[config.mk]
export PLATFORM = asap7
export DESIGN_NAME = instruction_fetch_flat
export DESIGN_NICKNAME = d
export VERILOG_FILES = /design/src/rtl/instruction_fetch_pkg.sv /design/src/rtl/instruction_fetch_if.sv /design/src/rtl/instruction_fetch_fifo.sv /design/src/rtl/instruction_fetch.sv /design/src/flat_wrapper.sv
export SDC_FILE = /design/constraint.sdc
export NUM_CORES = 1
export LEC_CHECK = 0
export BUFFER_PORTS_ARGS = -buffer_cell BUFx2_ASAP7_75t_R
export CAP_MARGIN = 20
export CORE_MARGIN = 1.2
export CORE_UTILIZATION = 46
export CORNER = BC
export CTS_CLUSTER_DIAMETER = 8
export CTS_CLUSTER_SIZE = 10
export DETAILED_ROUTE_END_ITERATION = 6
export HOLD_SLACK_MARGIN = 3.0
export PLACE_DENSITY = 0.73
export SYNTH_ARGS = -nofsm -noshare
export SYNTH_HDL_FRONTEND = slang
export SYNTH_SLANG_ARGS = --single-unit
[constraint.sdc]
# times in ps, capacitances in fF
create_clock -name clk -period 192 [get_ports clk]
set_input_delay 38.4 -clock clk [delete_from_list [all_inputs] [get_ports clk]]
set_output_delay 38.4 -clock clk [all_outputs]
set_load 2 [all_outputs]
[src/rtl/instruction_fetch_pkg.sv]
// Shared types and constants for the instruction fetch stage.
package fetch_pkg;
    typedef enum logic [1:0] {
        IDLE = 2'd0,
        WAIT = 2'd1,
        DROP = 2'd2
    } fetch_state_t;

    localparam int unsigned INSTR_BYTES = 4;
    localparam int unsigned PC_RESET    = 0;
endpackage

[src/rtl/instruction_fetch_if.sv]
// Instruction-memory request/response bus between fetch (master) and memory (slave).
interface instruction_fetch_if #(
    parameter int ADDR_W = 32,
    parameter int DATA_W = 32
);
    logic              req;
    logic [ADDR_W-1:0] addr;
    logic              gnt;
    logic              rvalid;
    logic [DATA_W-1:0] rdata;

    modport master (output req, output addr, input gnt, input rvalid, input rdata);
    modport slave  (input req, input addr, output gnt, output rvalid, output rdata);
endinterface

[src/rtl/instruction_fetch_fifo.sv]
// Synchronous FIFO of {pc, instr} entries; head reads as zero while empty.
module fetch_fifo #(
    parameter  int DEPTH = 2,
    parameter  int WIDTH = 64,
    localparam int PTR_W = $clog2(DEPTH),
    localparam int CNT_W = PTR_W + 1
) (
    input  logic             clk,
    input  logic             reset_n,
    input  logic             push,
    input  logic [WIDTH-1:0] push_data,
    input  logic             pop,
    input  logic             clear,
    output logic [CNT_W-1:0] count,
    output logic [WIDTH-1:0] head
);
    logic [WIDTH-1:0] mem_reg [DEPTH];
    logic [PTR_W-1:0] wr_ptr_reg;
    logic [PTR_W-1:0] rd_ptr_reg;
    logic [CNT_W-1:0] count_reg;
    logic             do_pop;
    logic             do_push;

    assign do_pop  = pop && (count_reg != '0);
    // A pop in the same cycle frees the slot a push into a full FIFO needs.
    assign do_push = push && ((count_reg < CNT_W'(DEPTH)) || do_pop);

    always_ff @(posedge clk) begin
        if (do_push && !clear) begin
            mem_reg[wr_ptr_reg] <= push_data;
        end
    end

    always_ff @(posedge clk) begin
        if (!reset_n || clear) begin
            wr_ptr_reg <= '0;
            rd_ptr_reg <= '0;
            count_reg  <= '0;
        end else begin
            if (do_push) wr_ptr_reg <= wr_ptr_reg + 1'b1;
            if (do_pop)  rd_ptr_reg <= rd_ptr_reg + 1'b1;
            count_reg <= count_reg + CNT_W'(do_push) - CNT_W'(do_pop);
        end
    end

    assign count = count_reg;
    assign head  = (count_reg != '0) ? mem_reg[rd_ptr_reg] : '0;
endmodule

[src/rtl/instruction_fetch.sv]
// Fetch stage: one outstanding imem request, buffered {pc, instr} toward decode.
// Optional alignment check enabled by defining IF_MISALIGN_CHECK_EN.
module instruction_fetch
    import fetch_pkg::*;
#(
    parameter int ADDR_W     = 32,
    parameter int DATA_W     = 32,
    parameter int FIFO_DEPTH = 2
) (
    input  logic                 clk,
    input  logic                 reset_n,
    input  logic [ADDR_W-1:0]    pc,
    output logic [ADDR_W-1:0]    next_pc,
    output logic                 pc_en,
    input  logic                 flush,
    instruction_fetch_if.master  imem,
    output logic                 if_valid,
    output logic [DATA_W-1:0]    if_instr,
    output logic [ADDR_W-1:0]    if_pc,
    input  logic                 id_ready
`ifdef IF_MISALIGN_CHECK_EN
    ,
    output logic                 if_misalign
`endif
);
    localparam int CNT_W = $clog2(FIFO_DEPTH) + 1;

    fetch_state_t             state_reg;
    logic [ADDR_W-1:0]        req_pc_reg;
    logic [CNT_W-1:0]         fifo_count;
    logic [ADDR_W+DATA_W-1:0] fifo_head;
    logic [CNT_W:0]           occupancy;
    logic                     space;
    logic                     pop;
    logic                     push;
    logic                     accept;
    logic                     aligned;

`ifdef IF_MISALIGN_CHECK_EN
    logic misalign_reg;

    assign aligned     = (pc[1:0] == 2'b00);
    assign if_misalign = misalign_reg;

    always_ff @(posedge clk) begin
        if (!reset_n || flush) begin
            misalign_reg <= 1'b0;
        end else if (state_reg == IDLE && !aligned) begin
            misalign_reg <= 1'b1;
        end
    end
`else
    assign aligned = 1'b1;
`endif

    assign pop       = if_valid && id_ready;
    // An in-flight fetch reserves a FIFO slot before its data returns.
    assign occupancy = (CNT_W+1)'(fifo_count) + (CNT_W+1)'(state_reg != IDLE) - (CNT_W+1)'(pop);
    assign space     = occupancy < (CNT_W+1)'(FIFO_DEPTH);

    assign imem.req  = reset_n && (state_reg == IDLE) && space && !flush && aligned;
    assign imem.addr = pc;
    assign accept    = imem.req && imem.gnt;
    assign pc_en     = reset_n && (accept || flush);
    assign next_pc   = pc + ADDR_W'(INSTR_BYTES);

    assign push      = (state_reg == WAIT) && imem.rvalid && !flush;

    always_ff @(posedge clk) begin
        if (!reset_n) begin
            state_reg  <= IDLE;
            req_pc_reg <= ADDR_W'(PC_RESET);
        end else begin
            case (state_reg)
                IDLE: begin
                    if (accept) begin
                        state_reg  <= WAIT;
                        req_pc_reg <= pc;
                    end
                end
                WAIT: begin
                    if (imem.rvalid)  state_reg <= IDLE;
                    else if (flush)   state_reg <= DROP;
                end
                DROP: begin
                    if (imem.rvalid)  state_reg <= IDLE;
                end
                default: state_reg <= IDLE;
            endcase
        end
    end

    fetch_fifo #(
        .DEPTH (FIFO_DEPTH),
        .WIDTH (ADDR_W + DATA_W)
    ) u_fifo (
        .clk       (clk),
        .reset_n   (reset_n),
        .push      (push),
        .push_data ({req_pc_reg, imem.rdata}),
        .pop       (pop),
        .clear     (flush),
        .count     (fifo_count),
        .head      (fifo_head)
    );

    assign if_valid = (fifo_count != '0);
    assign if_pc    = fifo_head[ADDR_W+DATA_W-1:DATA_W];
    assign if_instr = fifo_head[DATA_W-1:0];
endmodule

[src/flat_wrapper.sv]
// flat-port wrapper written by rule: the top's interface ports become plain ports
module instruction_fetch_flat import fetch_pkg::*;
#(
    parameter int ADDR_W     = 32,
    parameter int DATA_W     = 32,
    parameter int FIFO_DEPTH = 2
)
  (clk, reset_n, pc, next_pc, pc_en, flush, if_valid, if_instr, if_pc, id_ready, imem_req, imem_addr, imem_gnt, imem_rvalid, imem_rdata);
  instruction_fetch_if #(.ADDR_W(ADDR_W), .DATA_W(DATA_W)) imem_i ();
  input  logic clk;
  input  logic reset_n;
  input  logic [ADDR_W-1:0] pc;
  output logic [ADDR_W-1:0] next_pc;
  output logic pc_en;
  input  logic flush;
  output logic if_valid;
  output logic [DATA_W-1:0] if_instr;
  output logic [ADDR_W-1:0] if_pc;
  input  logic id_ready;
  output wire logic [$bits(imem_i.req)-1:0] imem_req;
  output wire logic [$bits(imem_i.addr)-1:0] imem_addr;
  input wire logic [$bits(imem_i.gnt)-1:0] imem_gnt;
  input wire logic [$bits(imem_i.rvalid)-1:0] imem_rvalid;
  input wire logic [$bits(imem_i.rdata)-1:0] imem_rdata;
  assign imem_req = imem_i.req;
  assign imem_addr = imem_i.addr;
  assign imem_i.gnt = imem_gnt;
  assign imem_i.rvalid = imem_rvalid;
  assign imem_i.rdata = imem_rdata;
  instruction_fetch #(.ADDR_W(ADDR_W), .DATA_W(DATA_W), .FIFO_DEPTH(FIFO_DEPTH)) u_core (.clk(clk), .reset_n(reset_n), .pc(pc), .next_pc(next_pc), .pc_en(pc_en), .flush(flush), .imem(imem_i), .if_valid(if_valid), .if_instr(if_instr), .if_pc(if_pc), .id_ready(id_ready));
endmodule
==> results of run 1 <==
-- cells in the final DEF (no fill, tap or decap), drive strengths merged --
master,netlist,routed
BUF,109,396
DFFHQN,167,167
INV,105,114
NAND2,104,104
OA211,96,96
AND3,85,85
AOI21,70,70
OA21,67,67
AO21,34,34
OR3,34,34
XOR2,23,23
AND4,12,12
AND2,7,7
AND5,5,7
XNOR2,6,6
NOR2,4,4
OR5,3,3
CKINVDC,0,3
OR4,2,2
OR2,1,1
OAI21,1,1
-- metrics by stage --
stage,power [mW],setup WS (ps),util
final,3.52,-56.3,0.637
after global routing,3.60,-62.5,0.637
after CTS,3.48,-55.1,0.607
after detailed placement,2.21,-46.1,0.538
after global placement,2.21,-45.5,0.538
after floorplan,2.08,-10.2,-
-- tightest hold or removal path, cell delays in order --
cell     delay, ps
BUFx6f           9
BUFx3           13
OA211x2         21
-- timing repair --
item | 4_1_cts | 5_1_grt
endpoints found under the setup margin | 146 | 255
gates resized for setup | 127 | 132
hold buffers | 40 | 1
cloned | 14 | 14
pin swaps | 65 | 63
setup buffers | 15 | 23
endpoints found under the hold margin | 38 | 1
-- kinds of logic after synthesis --
kind of cell	after synthesis	synth area share
and+or+nand+nor	257	0.195
buffers and inverters	214	0.118
AOI/OAI and AO/OA	268	0.244
xor gates and xnor gates	29	0.0393
DFF	167	0.405
-- report_power, final --
| group | total (mW) | internal (mW) | leakage, nW | switching (mW) |
|---|---|---|---|---|
| clock network | 1.25 | 0.659 | 5.01 | 0.586 |
| logic | 0.549 | 0.333 | 98.4 | 0.216 |
| registers | 1.73 | 1.57 | 25.5 | 0.153 |
| total | 3.52 | 2.57 | 129 | 0.955 |
-- cell type report --
class	instances	area, um^2
Fill cell	1253	93.1
Sequential cell	167	48.8
Inverter	105	4.59
Tap cell	118	3.44
Clock inverter	12	1.91
Multi-Input combinational cell	556	61.6
Clock buffer	20	4.16
Timing Repair Buffer	376	38.8
-- per-layer routing --
| metal | part of all wire | up-vias | global-route usage |
|---|---|---|---|
| M1 | - | 3712 | - |
| M2 | 0.38 | 5225 | 0.229 |
| M3 | 0.49 | 593 | 0.197 |
| M4 | 0.11 | 91 | 0.0425 |
| M5 | 0.025 | 0 | 0.0220 |
| M6 | 0 | 0 | 0 |
| M7 | 0 | - | 0 |
-- worst min-delay path by stage --
stage,startpoint,end,slack [ps]
2_1_floorplan,u_core.u_fifo.mem_reg[0][52],u_core.u_fifo.mem_reg[0][52],36
3_3_place_gp,u_core.u_fifo.mem_reg[0][52],u_core.u_fifo.mem_reg[0][52],36
3_5_place_dp,u_core.u_fifo.mem_reg[0][52],u_core.u_fifo.mem_reg[0][52],37
4_1_cts,pc[5],u_core.req_pc_reg[5],6
5_1_grt,pc[4],u_core.req_pc_reg[4],3
6_report,pc[4],u_core.req_pc_reg[4],7
==> metrics.md, run 1 <==
| Metric | Value |
|---|---|
| Worst hold stages | 3 |
| # clock sinks | around 170 |
| Dpl cells | around 1200 |
| Unrepaired setup endpoints after global routing | true |
| Worst path depth | 5 |
| Initial core utilization | 0.469 |
| CP delay by family, top | buffers and inverters |
| Tightest Hold Check Type | in2reg |
| Synthesized cell area | roughly 120 um^2 |
| Max reg flops | ~130 |
| Mapped Cells | between 900 and 1000 |
| Synth top cells by count | 167 x DFFHQNx1, 105 x INVx1, 103 x NAND2x1 |
| Ys async rst share | 0 |
| Final slew viol count | 0 |
| Die X | about 19 um |
| Status | finished with violations |
| CTS Buf Count | 17 |
| Ant diodes | 0 |
| R2R Path End | u_core.u_fifo.mem_reg[0][12] |
| Root buf cell | BUFx4 |
| Critical path capture point type | output port |
| CTS tree | built |
| Clock transition at path regs | approximately 14 ps |
| Yosys warnings | 1 |
| TNS Setup | -7882 ps |
| Final Hold Fails | 0 |
| Post-placement cell area | roughly 140 um^2 |
| Placed wire-length estimate | 1.84 mm |
| Max cap viols | 0 |
| Drt pass-1 iters | 4 |
| Clock skew | roughly 4.3 ps |
| Count of state elements after synthesis | roughly 170 |
| Mean Syn Cell Area | 0.129 um^2 |
| Area Growth Syn to Fin | 35.8% |
| CTS H-tree depth | 4 |
| Capture point of the worst path | if_pc[5] |
| Top cell type by total area after synthesis | DFFHQNx1 |
| Pwr Density | between 20000 and 25000 nW/um^2 |
| First-pass GRT wire length | ~4.5 mm |
| M4 WL | 331 um |
| Fin crit share | 1.29 |
| DRT iter0 DRCs | between 150 and 200 |
| Final ANT Viol Nets | 0 |
| CP cell instances | BUFx6f, BUFx6f, NAND2x1, OA211x2, BUFx2 |
| Relative slew slack | 0.723 |
| Worst R2R Start | u_core.u_fifo.count[1] |
| Gpl congestion | around 0.55 |
| Max clock buf depth | 2 |
| Share of cells above drive strength 1 | 0.544 |
| Setup CP Type | reg2out |
| Vias in the first global route | roughly 8600 |
| Final wirelength | a little over 3 mm |
| Largest net degree at the start of global routing | 80 |
| Crit path arrival time | roughly 210 ps |
| CP bufs+invs | 3 |
| Clock latency reported for the late side of the worst-skew pair | between 60 and 70 ps |
| Endpoints failing setup | around 260 |
| Worst-Margin Slew | 88.8 ps |
| Die Area | about 340 um^2 |
| Final net count | ~1300 |
| All-Layer GR Usage | 0.100 |
| Synth top area share | 0.405 |
| VDD IR-drop max | 9.65 mV |
| Post-synthesis sequential area ratio | 0.405 |
| Most frequent CP cell | BUFx6f |
| Top cells by area, synth | DFFHQNx1 40%, OA211x2 9.3%, NAND2x1 7.5% |
| Critical Path Source Type | register |
| Crit-path slowest cell | DFFHQNx3 |
| Failing checks | setup timing |
| Non-Filler Instances | ~1400 |
| Net Count, Synth | ~1000 |
| CORE AREA | 256 um^2 |
| Fin worst setup slack | -56.3 ps |
| Top_reg_cell synth | DFFHQNx1 |
| Leak | approximately 130 nW |
| Req. time, crit path | 154 ps |
| M3 WL | between 1 and 1.5 mm |
| Fmax | about 4 GHz |
| Vias per inst | between 7 and 8 |
| Worst hold slack | slightly below 7 ps |
| Most common cell in the netlist | DFFHQNx1 |
| IO Pins | roughly 200 |
| Die height | about 19 um |
| Wire per inst | 2.25 um |
| Row count | slightly below 60 |
| Peak fanout along the critical path | 14 |
| DRC viols | 0 |
| Post-synth cell types | 29 |
| Port bufs | 200 |
| Final non-filler cell area | ~160 um^2 |
| DRT M2 WL | 1.16 mm |
| Tmin final | ~250 ps |
| Gr ovfl total | 0 |
| Slowest Stage Delay on Critical Path | just over 50 ps |
| R2R cell count | 10 |
| Worst R2R Setup Slack | -32 ps |
| Vias | a little under 10000 |
Power figures use the tool's default switching activity.
==> run 2: changes to the inputs <==
--- a/config.mk
+++ b/config.mk
@@ -15,6 +15,7 @@
 export DETAILED_ROUTE_END_ITERATION = 6
 export HOLD_SLACK_MARGIN = 3.0
 export PLACE_DENSITY = 0.73
+export REMOVE_ABC_BUFFERS = 1
 export SYNTH_ARGS = -nofsm -noshare
 export SYNTH_HDL_FRONTEND = slang
 export SYNTH_SLANG_ARGS = --single-unit
==> run 2 against run 1 <==
  * The flow still finishes with violations (setup timing)
  * Die area is the same
  * Combinational power is essentially flat
  * Worst setup slack lost 3.4 ps
  * Final area grew 4.3%
  * Clock skew grew 0.19 ps
  * Critical path depth shrank 2
  * Sequential power is essentially flat
  * Critical path type unchanged
  * Critical endpoint is now if_instr[23]
==> metrics.md, run 2 (same netlist as run 1, synthesis figures left out) <==
| Metric | Value |
|---|---|
| Gr ovfl total | 0 (unchanged) |
| Max cap viols | 0 (unchanged) |
| Seq pwr share | 0.467 (-0.023) |
| DRT iter0 DRCs | 198 (unchanged) |
| CTS H-tree depth | 4 (unchanged) |
| VDD IR-drop max | 8.93 mV (-7.5%) |
| Largest net degree at the start of global routing | 67 (-16%) |
| Clock transition at path regs | 14 ps (about the same) |
| Final non-filler cell area | 170 um^2 (+4.3%) |
| Status | finished with violations |
| Commonest non-fill, non-tap cell in the layout | DFFHQNx1 |
| Tmin final | 252 ps (+3.40 ps) |
| Comb pwr share | 0.149 (-0.007) |
| CTS tree | built |
| Fmax | 3.97 GHz (-1.3%) |
| Gpl congestion | 0.540 (-1.0%) |
| Max clock buf depth | 2 (unchanged) |
| Net Sw Frac | 0.256 (-0.0153) |
| R2R cell count | 10 (unchanged) |
| CTS Buf Count | 17 (unchanged) |
| IO Pins | 201 (unchanged) |
| Final slew viol count | 0 (unchanged) |
| DRC viols | 0 (unchanged) |
| Post-Place Worst Slack | -44.6 ps (+1.50 ps) |
| Vias per inst | 7.08 (-0.35%) |
| Final ANT Viol Nets | 0 (unchanged) |
| Final Hold Fails | 0 (unchanged) |
| Worst R2R Setup Slack | -32 ps (about the same) |
| Crit path arrival time | 213 ps (+3 ps) |
| Post-placement cell area | 138 um^2 (about the same) |
| Pwr Density | 21600 nW/um^2 (about the same) |
| Most frequent cells in the layout | 164 x DFFHQNx1, 160 x BUFx3, 138 x BUFx2 |
| FF/Latch Area | 48.8 um^2 (about the same) |
| Setup CP Type | reg2out |
| Die height | 18.6 um (unchanged) |
| Leak | 143 nW (+11%) |
| Failing checks | setup timing |
| Clock latency reported for the late side of the worst-skew pair | 63 ps (about the same) |
| R2R Path End | u_core.req_pc_reg[31] |
| Drt pass-1 iters | 6 (+2) |
| Unrepaired setup endpoints after global routing | true |
| Endpoints failing setup | 255 (-0.39%) |
| Relative slew slack | 0.701 (-0.0220) |
| Fin crit share | 1.31 (+0.0177) |
| Share of cells above drive strength 1 | 0.541 (-0.00228) |
| Req. time, crit path | 154 ps (about the same) |
| Port bufs | 200 (unchanged) |
| Die Area | 345 um^2 (unchanged) |
| Max reg flops | 128 (unchanged) |
| Worst hold stages | 3 (unchanged) |
| Clock skew | 4.53 ps (+0.189 ps) |
| Placed wire-length estimate | 1.89 mm (+2.9%) |
| Area Growth Syn to Fin | 41.6% |
| Clock Power Share | 0.383 (+0.029) |
| Fillers | 1239 (-1.1%) |
| Worst R2R Start | u_core.u_fifo.count[1] |
| CORE AREA | 256 um^2 (unchanged) |
| Worst-Margin Slew | 95.8 ps (+7.05 ps) |
| All-Layer GR Usage | 0.100 (-0.000143) |
| Vias in the first global route | 8613 (-0.38%) |
| Final wirelength | 3.30 mm (+8.4%) |
| Power Total | 3.67 mW (+4.3%) |
| First-pass GRT wire length | 4.44 mm (-0.83%) |
| Vias | 9899 (+2.9%) |
| Ant diodes | 0 (unchanged) |
| Wire per inst | 2.36 um (+5.0%) |
| Fin worst setup slack | -59.7 ps (-3.40 ps) |
| Net Switching | 0.940 mW (-1.6%) |
| Row count | 59 (unchanged) |
| TNS Setup | -7685 ps (+197 ps) |
| Capture point of the worst path | if_instr[23] |
| Die X | 18.6 um (unchanged) |
| Int Pwr | 2.73 mW (+6.5%) |
| Tightest Hold Check Type | in2reg |
| # clock sinks | 167 (unchanged) |
| Critical Path Source Type | register |
| Initial core utilization | 0.469 (unchanged) |
| Critical path capture point type | output port |
| Final net count | 1337 (+3.4%) |
| Root buf cell | BUFx4 |
| Peak fanout along the critical path | 42 (+28) |
| Area occupied by multi-input gates | 60.0 um^2 (-2.6%) |
run 2: per-layer routing:
| metal | up-vias | track usage | routed length, um |
|---|---|---|---|
| M1 | 3796 | - | - |
| M2 | 5353 | 0.226 | 1200 |
| M3 | 645 | 0.196 | 1620 |
| M4 | 105 | 0.0434 | 375 |
| M5 | 0 | 0.0236 | 102 |
| M6 | 0 | 0 | 0 |
| M7 | - | 0 | 0 |
run 2: layout make-up:
cell class / instances / share of cell area
Clock buffer: 23 / 0.0312
Clock inverter: 9 / 0.00959
Inverter: 105 / 0.0270
Multi-Input combinational cell: 554 / 0.352
Sequential cell: 167 / 0.286
Tap cell: 118 / 0.0202
Timing Repair Buffer: 422 / 0.274
run 2: how the worst min path moves through the flow:
stage	startpoint	endpoint	slack (ps)
after floorplan	u_core.u_fifo.mem_reg[0][52]	u_core.u_fifo.mem_reg[0][52]	36
after global placement	u_core.u_fifo.mem_reg[0][52]	u_core.u_fifo.mem_reg[0][52]	36
after detailed placement	u_core.u_fifo.mem_reg[0][52]	u_core.u_fifo.mem_reg[0][52]	37
after CTS	pc[5]	u_core.req_pc_reg[5]	6
after global routing	pc[5]	u_core.req_pc_reg[5]	3
final	pc[5]	u_core.req_pc_reg[5]	6
run 2: repair_timing:
action | 4_1_cts | 5_1_grt
hold endpoints to repair | 39 | 0
hold buffers | 40 | 0
pin swaps | 55 | 49
gates cloned | 13 | 33
gates resized for setup | 132 | 205
setup endpoints to repair | 120 | 256
setup buffers | 15 | 46
run 2: power by group through the flow:
stage | Combinational [mW] | Clock, mW | Sequential (mW)
after detailed placement | 0.462 | 0 | 1.75
after CTS | 0.511 | 1.41 | 1.71
after global routing | 0.574 | 1.45 | 1.73
after global placement | 0.458 | 0 | 1.75
after floorplan | 0.313 | 0 | 1.74
final | 0.549 | 1.41 | 1.72
run 2: critical path, stage by stage, from the launching register on:
cell	delay [ps]
DFFHQNx3	63
BUFx12f	25
OA211x2	34
BUFx3	15
run 2: through the flow:
stage               std cells  utilization  hold slack [ps]
detailed placement       1228        0.538             36.8
floorplan                 826            -             35.5
CTS                      1328        0.603             6.24
finish                   1398        0.664             6.39
global placement         1228        0.538             36.5
global route             1398        0.664             3.40
==> run 3: changes to the inputs <==
--- a/config.mk
+++ b/config.mk
@@ -18,4 +18,6 @@
 export REMOVE_ABC_BUFFERS = 1
 export SYNTH_ARGS = -nofsm -noshare
 export SYNTH_HDL_FRONTEND = slang
+export SYNTH_HIERARCHICAL = 1
+export SYNTH_MINIMUM_KEEP_SIZE = 0
 export SYNTH_SLANG_ARGS = --single-unit
==> run 3 against run 2 <==
  * The flow still finishes with violations (setup timing)
  * Critical path depth up 2
  * Synthesized cell count is 0.11% higher
  * Final area up 3.3%
  * Area after synthesis rose by 1.3%
  * Clock power fell by 6%
  * Non-clock buffer count increased by 11
  * Core utilization up 1.8 points
  * Cell count is 1.6% higher
==> metrics.md, run 3 <==
| Metric | Value |
|---|---|
| Status | finished with violations |
| Failing checks | setup timing |
| Worst hold slack | 6.98 ps (+0.589 ps) |
| Dpl cells | 1236 (+0.65%) |
| Mean Syn Cell Area | 0.130 um^2 (+1.2%) |
| Req. time, crit path | 154 ps (about the same) |
| CTS H-tree depth | 4 (unchanged) |
| Final non-filler cell area | 176 um^2 (+3.3%) |
| CTS Buf Count | 17 (unchanged) |
| Vias per inst | 7.02 (-0.83%) |
| Clock transition at path regs | 13 ps (about the same) |
| Drt pass-1 iters | 3 (-3) |
| Gr ovfl total | 0 (unchanged) |
| Die Area | 349 um^2 (+1.2%) |
| Max reg flops | 128 (unchanged) |
| Slowest Stage Delay on Critical Path | 61 ps (-2 ps) |
| Util after Layout | 0.682 (+0.0175) |
| Die X | 18.7 um (+0.59%) |
| Clock latency reported for the late side of the worst-skew pair | 64 ps (about the same) |
| Fillers | 1158 (-6.5%) |
| Final Hold Fails | 0 (unchanged) |
| Final ANT Viol Nets | 0 (unchanged) |
| VDD IR-drop max | 10.8 mV (+21%) |
| Max clock buf depth | 2 (unchanged) |
| Synth top area share | 0.400 (-0.00538) |
| CORE AREA | 258 um^2 (+0.67%) |
| Crit path arrival time | 214 ps (about the same) |
| Clock skew | 5.46 ps (+0.921 ps) |
| Top cell type by total area after synthesis | DFFHQNx1 |
| DRT iter0 DRCs | 168 (-15%) |
| M3 WL | 1.63 mm (+0.37%) |
| Most common cell in the netlist | DFFHQNx1 |
| Post-placement cell area | 138 um^2 (-0.25%) |
| Gpl congestion | 0.539 (-0.17%) |
| Tightest Hold Check Type | in2reg |
| Worst hold stages | 3 (unchanged) |
| Setup CP Type | reg2out |
| Critical path capture point type | output port |
| Root buf cell | BUFx4 |
| # clock sinks | 167 (unchanged) |
| M4 WL | 415 um (+11%) |
| Ys async rst share | 0 (unchanged) |
| Commonest non-fill, non-tap cell in the layout | BUFx2 |
| Worst-Margin Slew | 69.2 ps (-26.6 ps) |
| Non-Filler Instances | 1421 (+1.6%) |
| Final slew viol count | 0 (unchanged) |
| Max cap viols | 0 (unchanged) |
| Vias | 9978 (+0.80%) |
| Final net count | 1360 (+1.7%) |
| Critical Path Source Type | register |
| Peak fanout along the critical path | 6 (-86%) |
| DRT M2 WL | 1.27 mm (+5.8%) |
| Fin worst setup slack | -60.7 ps (-0.982 ps) |
| All-Layer GR Usage | 0.104 (+0.00397) |
| Largest net degree at the start of global routing | 49 (-27%) |
| Die height | 18.7 um (+0.59%) |
| Area Growth Syn to Fin | 44.3% |
| Yosys warnings | 34 (+33) |
| Power Total | 3.69 mW (+0.36%) |
| Synthesized cell area | 122 um^2 (+1.3%) |
| Top cells by area, synth | DFFHQNx1 40%, NAND2x1 9.8%, OA211x2 9.3% |
| Placed wire-length estimate | 1.88 mm (-0.73%) |
| Unrepaired setup endpoints after global routing | true |
| Row count | 59 (unchanged) |
| Synth top cells by count | 167 x DFFHQNx1, 137 x NAND2x1, 109 x INVx1 |
| R2R Path End | u_core/u_fifo/mem_reg[1][11] |
| Endpoints failing setup | 222 (-13%) |
| Leak | 148 nW (+3.4%) |
| Crit-path slowest cell | DFFHQNx3 |
| Tmin final | 253 ps (+0.982 ps) |
| Fin crit share | 1.32 (+0.00511) |
| R2R cell count | 10 (unchanged) |
| IO Pins | 201 (unchanged) |
| Fmax | 3.96 GHz (-0.39%) |
| Mapped Cells | 936 (+0.11%) |
| Pwr Density | 21000 nW/um^2 (-2.9%) |
| Count of state elements after synthesis | 167 (unchanged) |
| Most frequent cells in the layout | 180 x BUFx2, 166 x DFFHQNx1, 139 x BUFx3 |
| Relative slew slack | 0.784 (+0.0831) |
| CTS tree | built |
| Worst R2R Start | u_core/u_fifo/count[1] |
| Vias in the first global route | 8895 (+3.3%) |
| Port bufs | 200 (unchanged) |
| Post-synthesis sequential area ratio | 0.400 (-0.00538) |
| Top_reg_cell synth | DFFHQNx1 |
| Ant diodes | 0 (unchanged) |
| Final wirelength | 3.39 mm (+2.9%) |
| Wire per inst | 2.39 um (+1.2%) |
| Worst Hold Path EP | u_core/u_fifo/mem_reg[0][12] |
| DRC viols | 0 (unchanged) |
| Top layer in use | M5 |
| First-pass GRT wire length | 4.64 mm (+4.5%) |
| Worst R2R Setup Slack | -32 ps (about the same) |
| Share of cells above drive strength 1 | 0.675 (+0.133) |
| Post-synth cell types | 31 (+6.9%) |
| CP cell instances | BUFx6f, BUFx16f, NAND2x1, OA211x2, BUFx3 |
| Hold Startpoint | imem_rdata[12] |
| Initial core utilization | 0.472 (+0.00315) |
[run 3: cell count changes after synthesis, moves of 33 or more]
cell	previous run	this run
NAND2x1	103	137
NOR2x1	3	66
OR3x1	34	1
AOI21x1	70	1
AO21x2	0	56
AND3x1	85	16
[run 3: critical path: cells and delay by family (launching register included)]
family / cells / cell delay, ps
AO/OA/AOI/OAI: 1 / 22
AND/OR/NAND/NOR: 1 / 9
buffers and inverters: 3 / 54
flip-flops: 1 / 61
[run 3: final cells by class]
cell class | instances | area [um^2] | share of cell area
inverters | 109 | 4.81 | 0.0273
flip-flops and latches | 167 | 48.7 | 0.277
clock buffers | 21 | 4.71 | 0.0268
well taps | 118 | 3.44 | 0.0196
clock inverters | 11 | 1.59 | 0.00903
repair buffers | 433 | 45.4 | 0.258
multi-input cells | 562 | 67.3 | 0.382
[run 3: per-stage QoR]
stage	TNS [ps]	setup WS (ps)
floorplan	-38359	-223
global placement	-2910	-32.7
finish	-7149	-60.7
global route	-8255	-67.1
CTS	-6100	-52.9
detailed placement	-3029	-33.1
[run 3: logic make-up (layout without fill, tap and decap cells)]
group,count (synthesis),after routing,synth area share
AO/OA/AOI/OAI,237,237,0.209
XOR/XNOR,30,30,0.0402
buffers and inverters,213,574,0.130
flip-flops,167,167,0.400
AND/OR/NAND/NOR,289,295,0.221
[run 3: how the worst max path moves through the flow]
stage | cells after the start | slack [ps] | to | startpoint
floorplan | 1 | -223 | if_instr[0] | register
global placement | 7 | -33 | next_pc[30] | pc[5]
detailed placement | 7 | -33 | next_pc[30] | pc[12]
CTS | 4 | -53 | if_pc[15] | register
global route | 5 | -67 | if_instr[10] | register
finish | 5 | -61 | if_instr[10] | register
[run 3: repair_timing]
action                                  4_1_cts  5_1_grt
hold endpoints to repair                     65       10
pin swaps                                    54       68
cloned                                       27       17
setup buffers                                28       11
resized for setup                           238      194
endpoints found under the setup margin      219      238
hold buffers                                 64        8
[run 3: layer usage]
| layer | global-route usage | vias up |
|---|---|---|
| M2 | 0.243 | 5412 |
| M4 | 0.0485 | 103 |
| M5 | 0.0212 | 0 |
| M1 | - | 3797 |
| M3 | 0.197 | 666 |
| M6 | 0 | 0 |
| M7 | 0 | - |
[run 3: report_power, final]
| group | total (mW) | switching [mW] | internal (mW) | leakage (nW) |
|---|---|---|---|---|
| clock network | 1.33 | 0.582 | 0.746 | 5.53 |
| logic | 0.671 | 0.234 | 0.437 | 119 |
| registers | 1.69 | 0.158 | 1.53 | 23.5 |
| total | 3.69 | 0.973 | 2.71 | 148 |
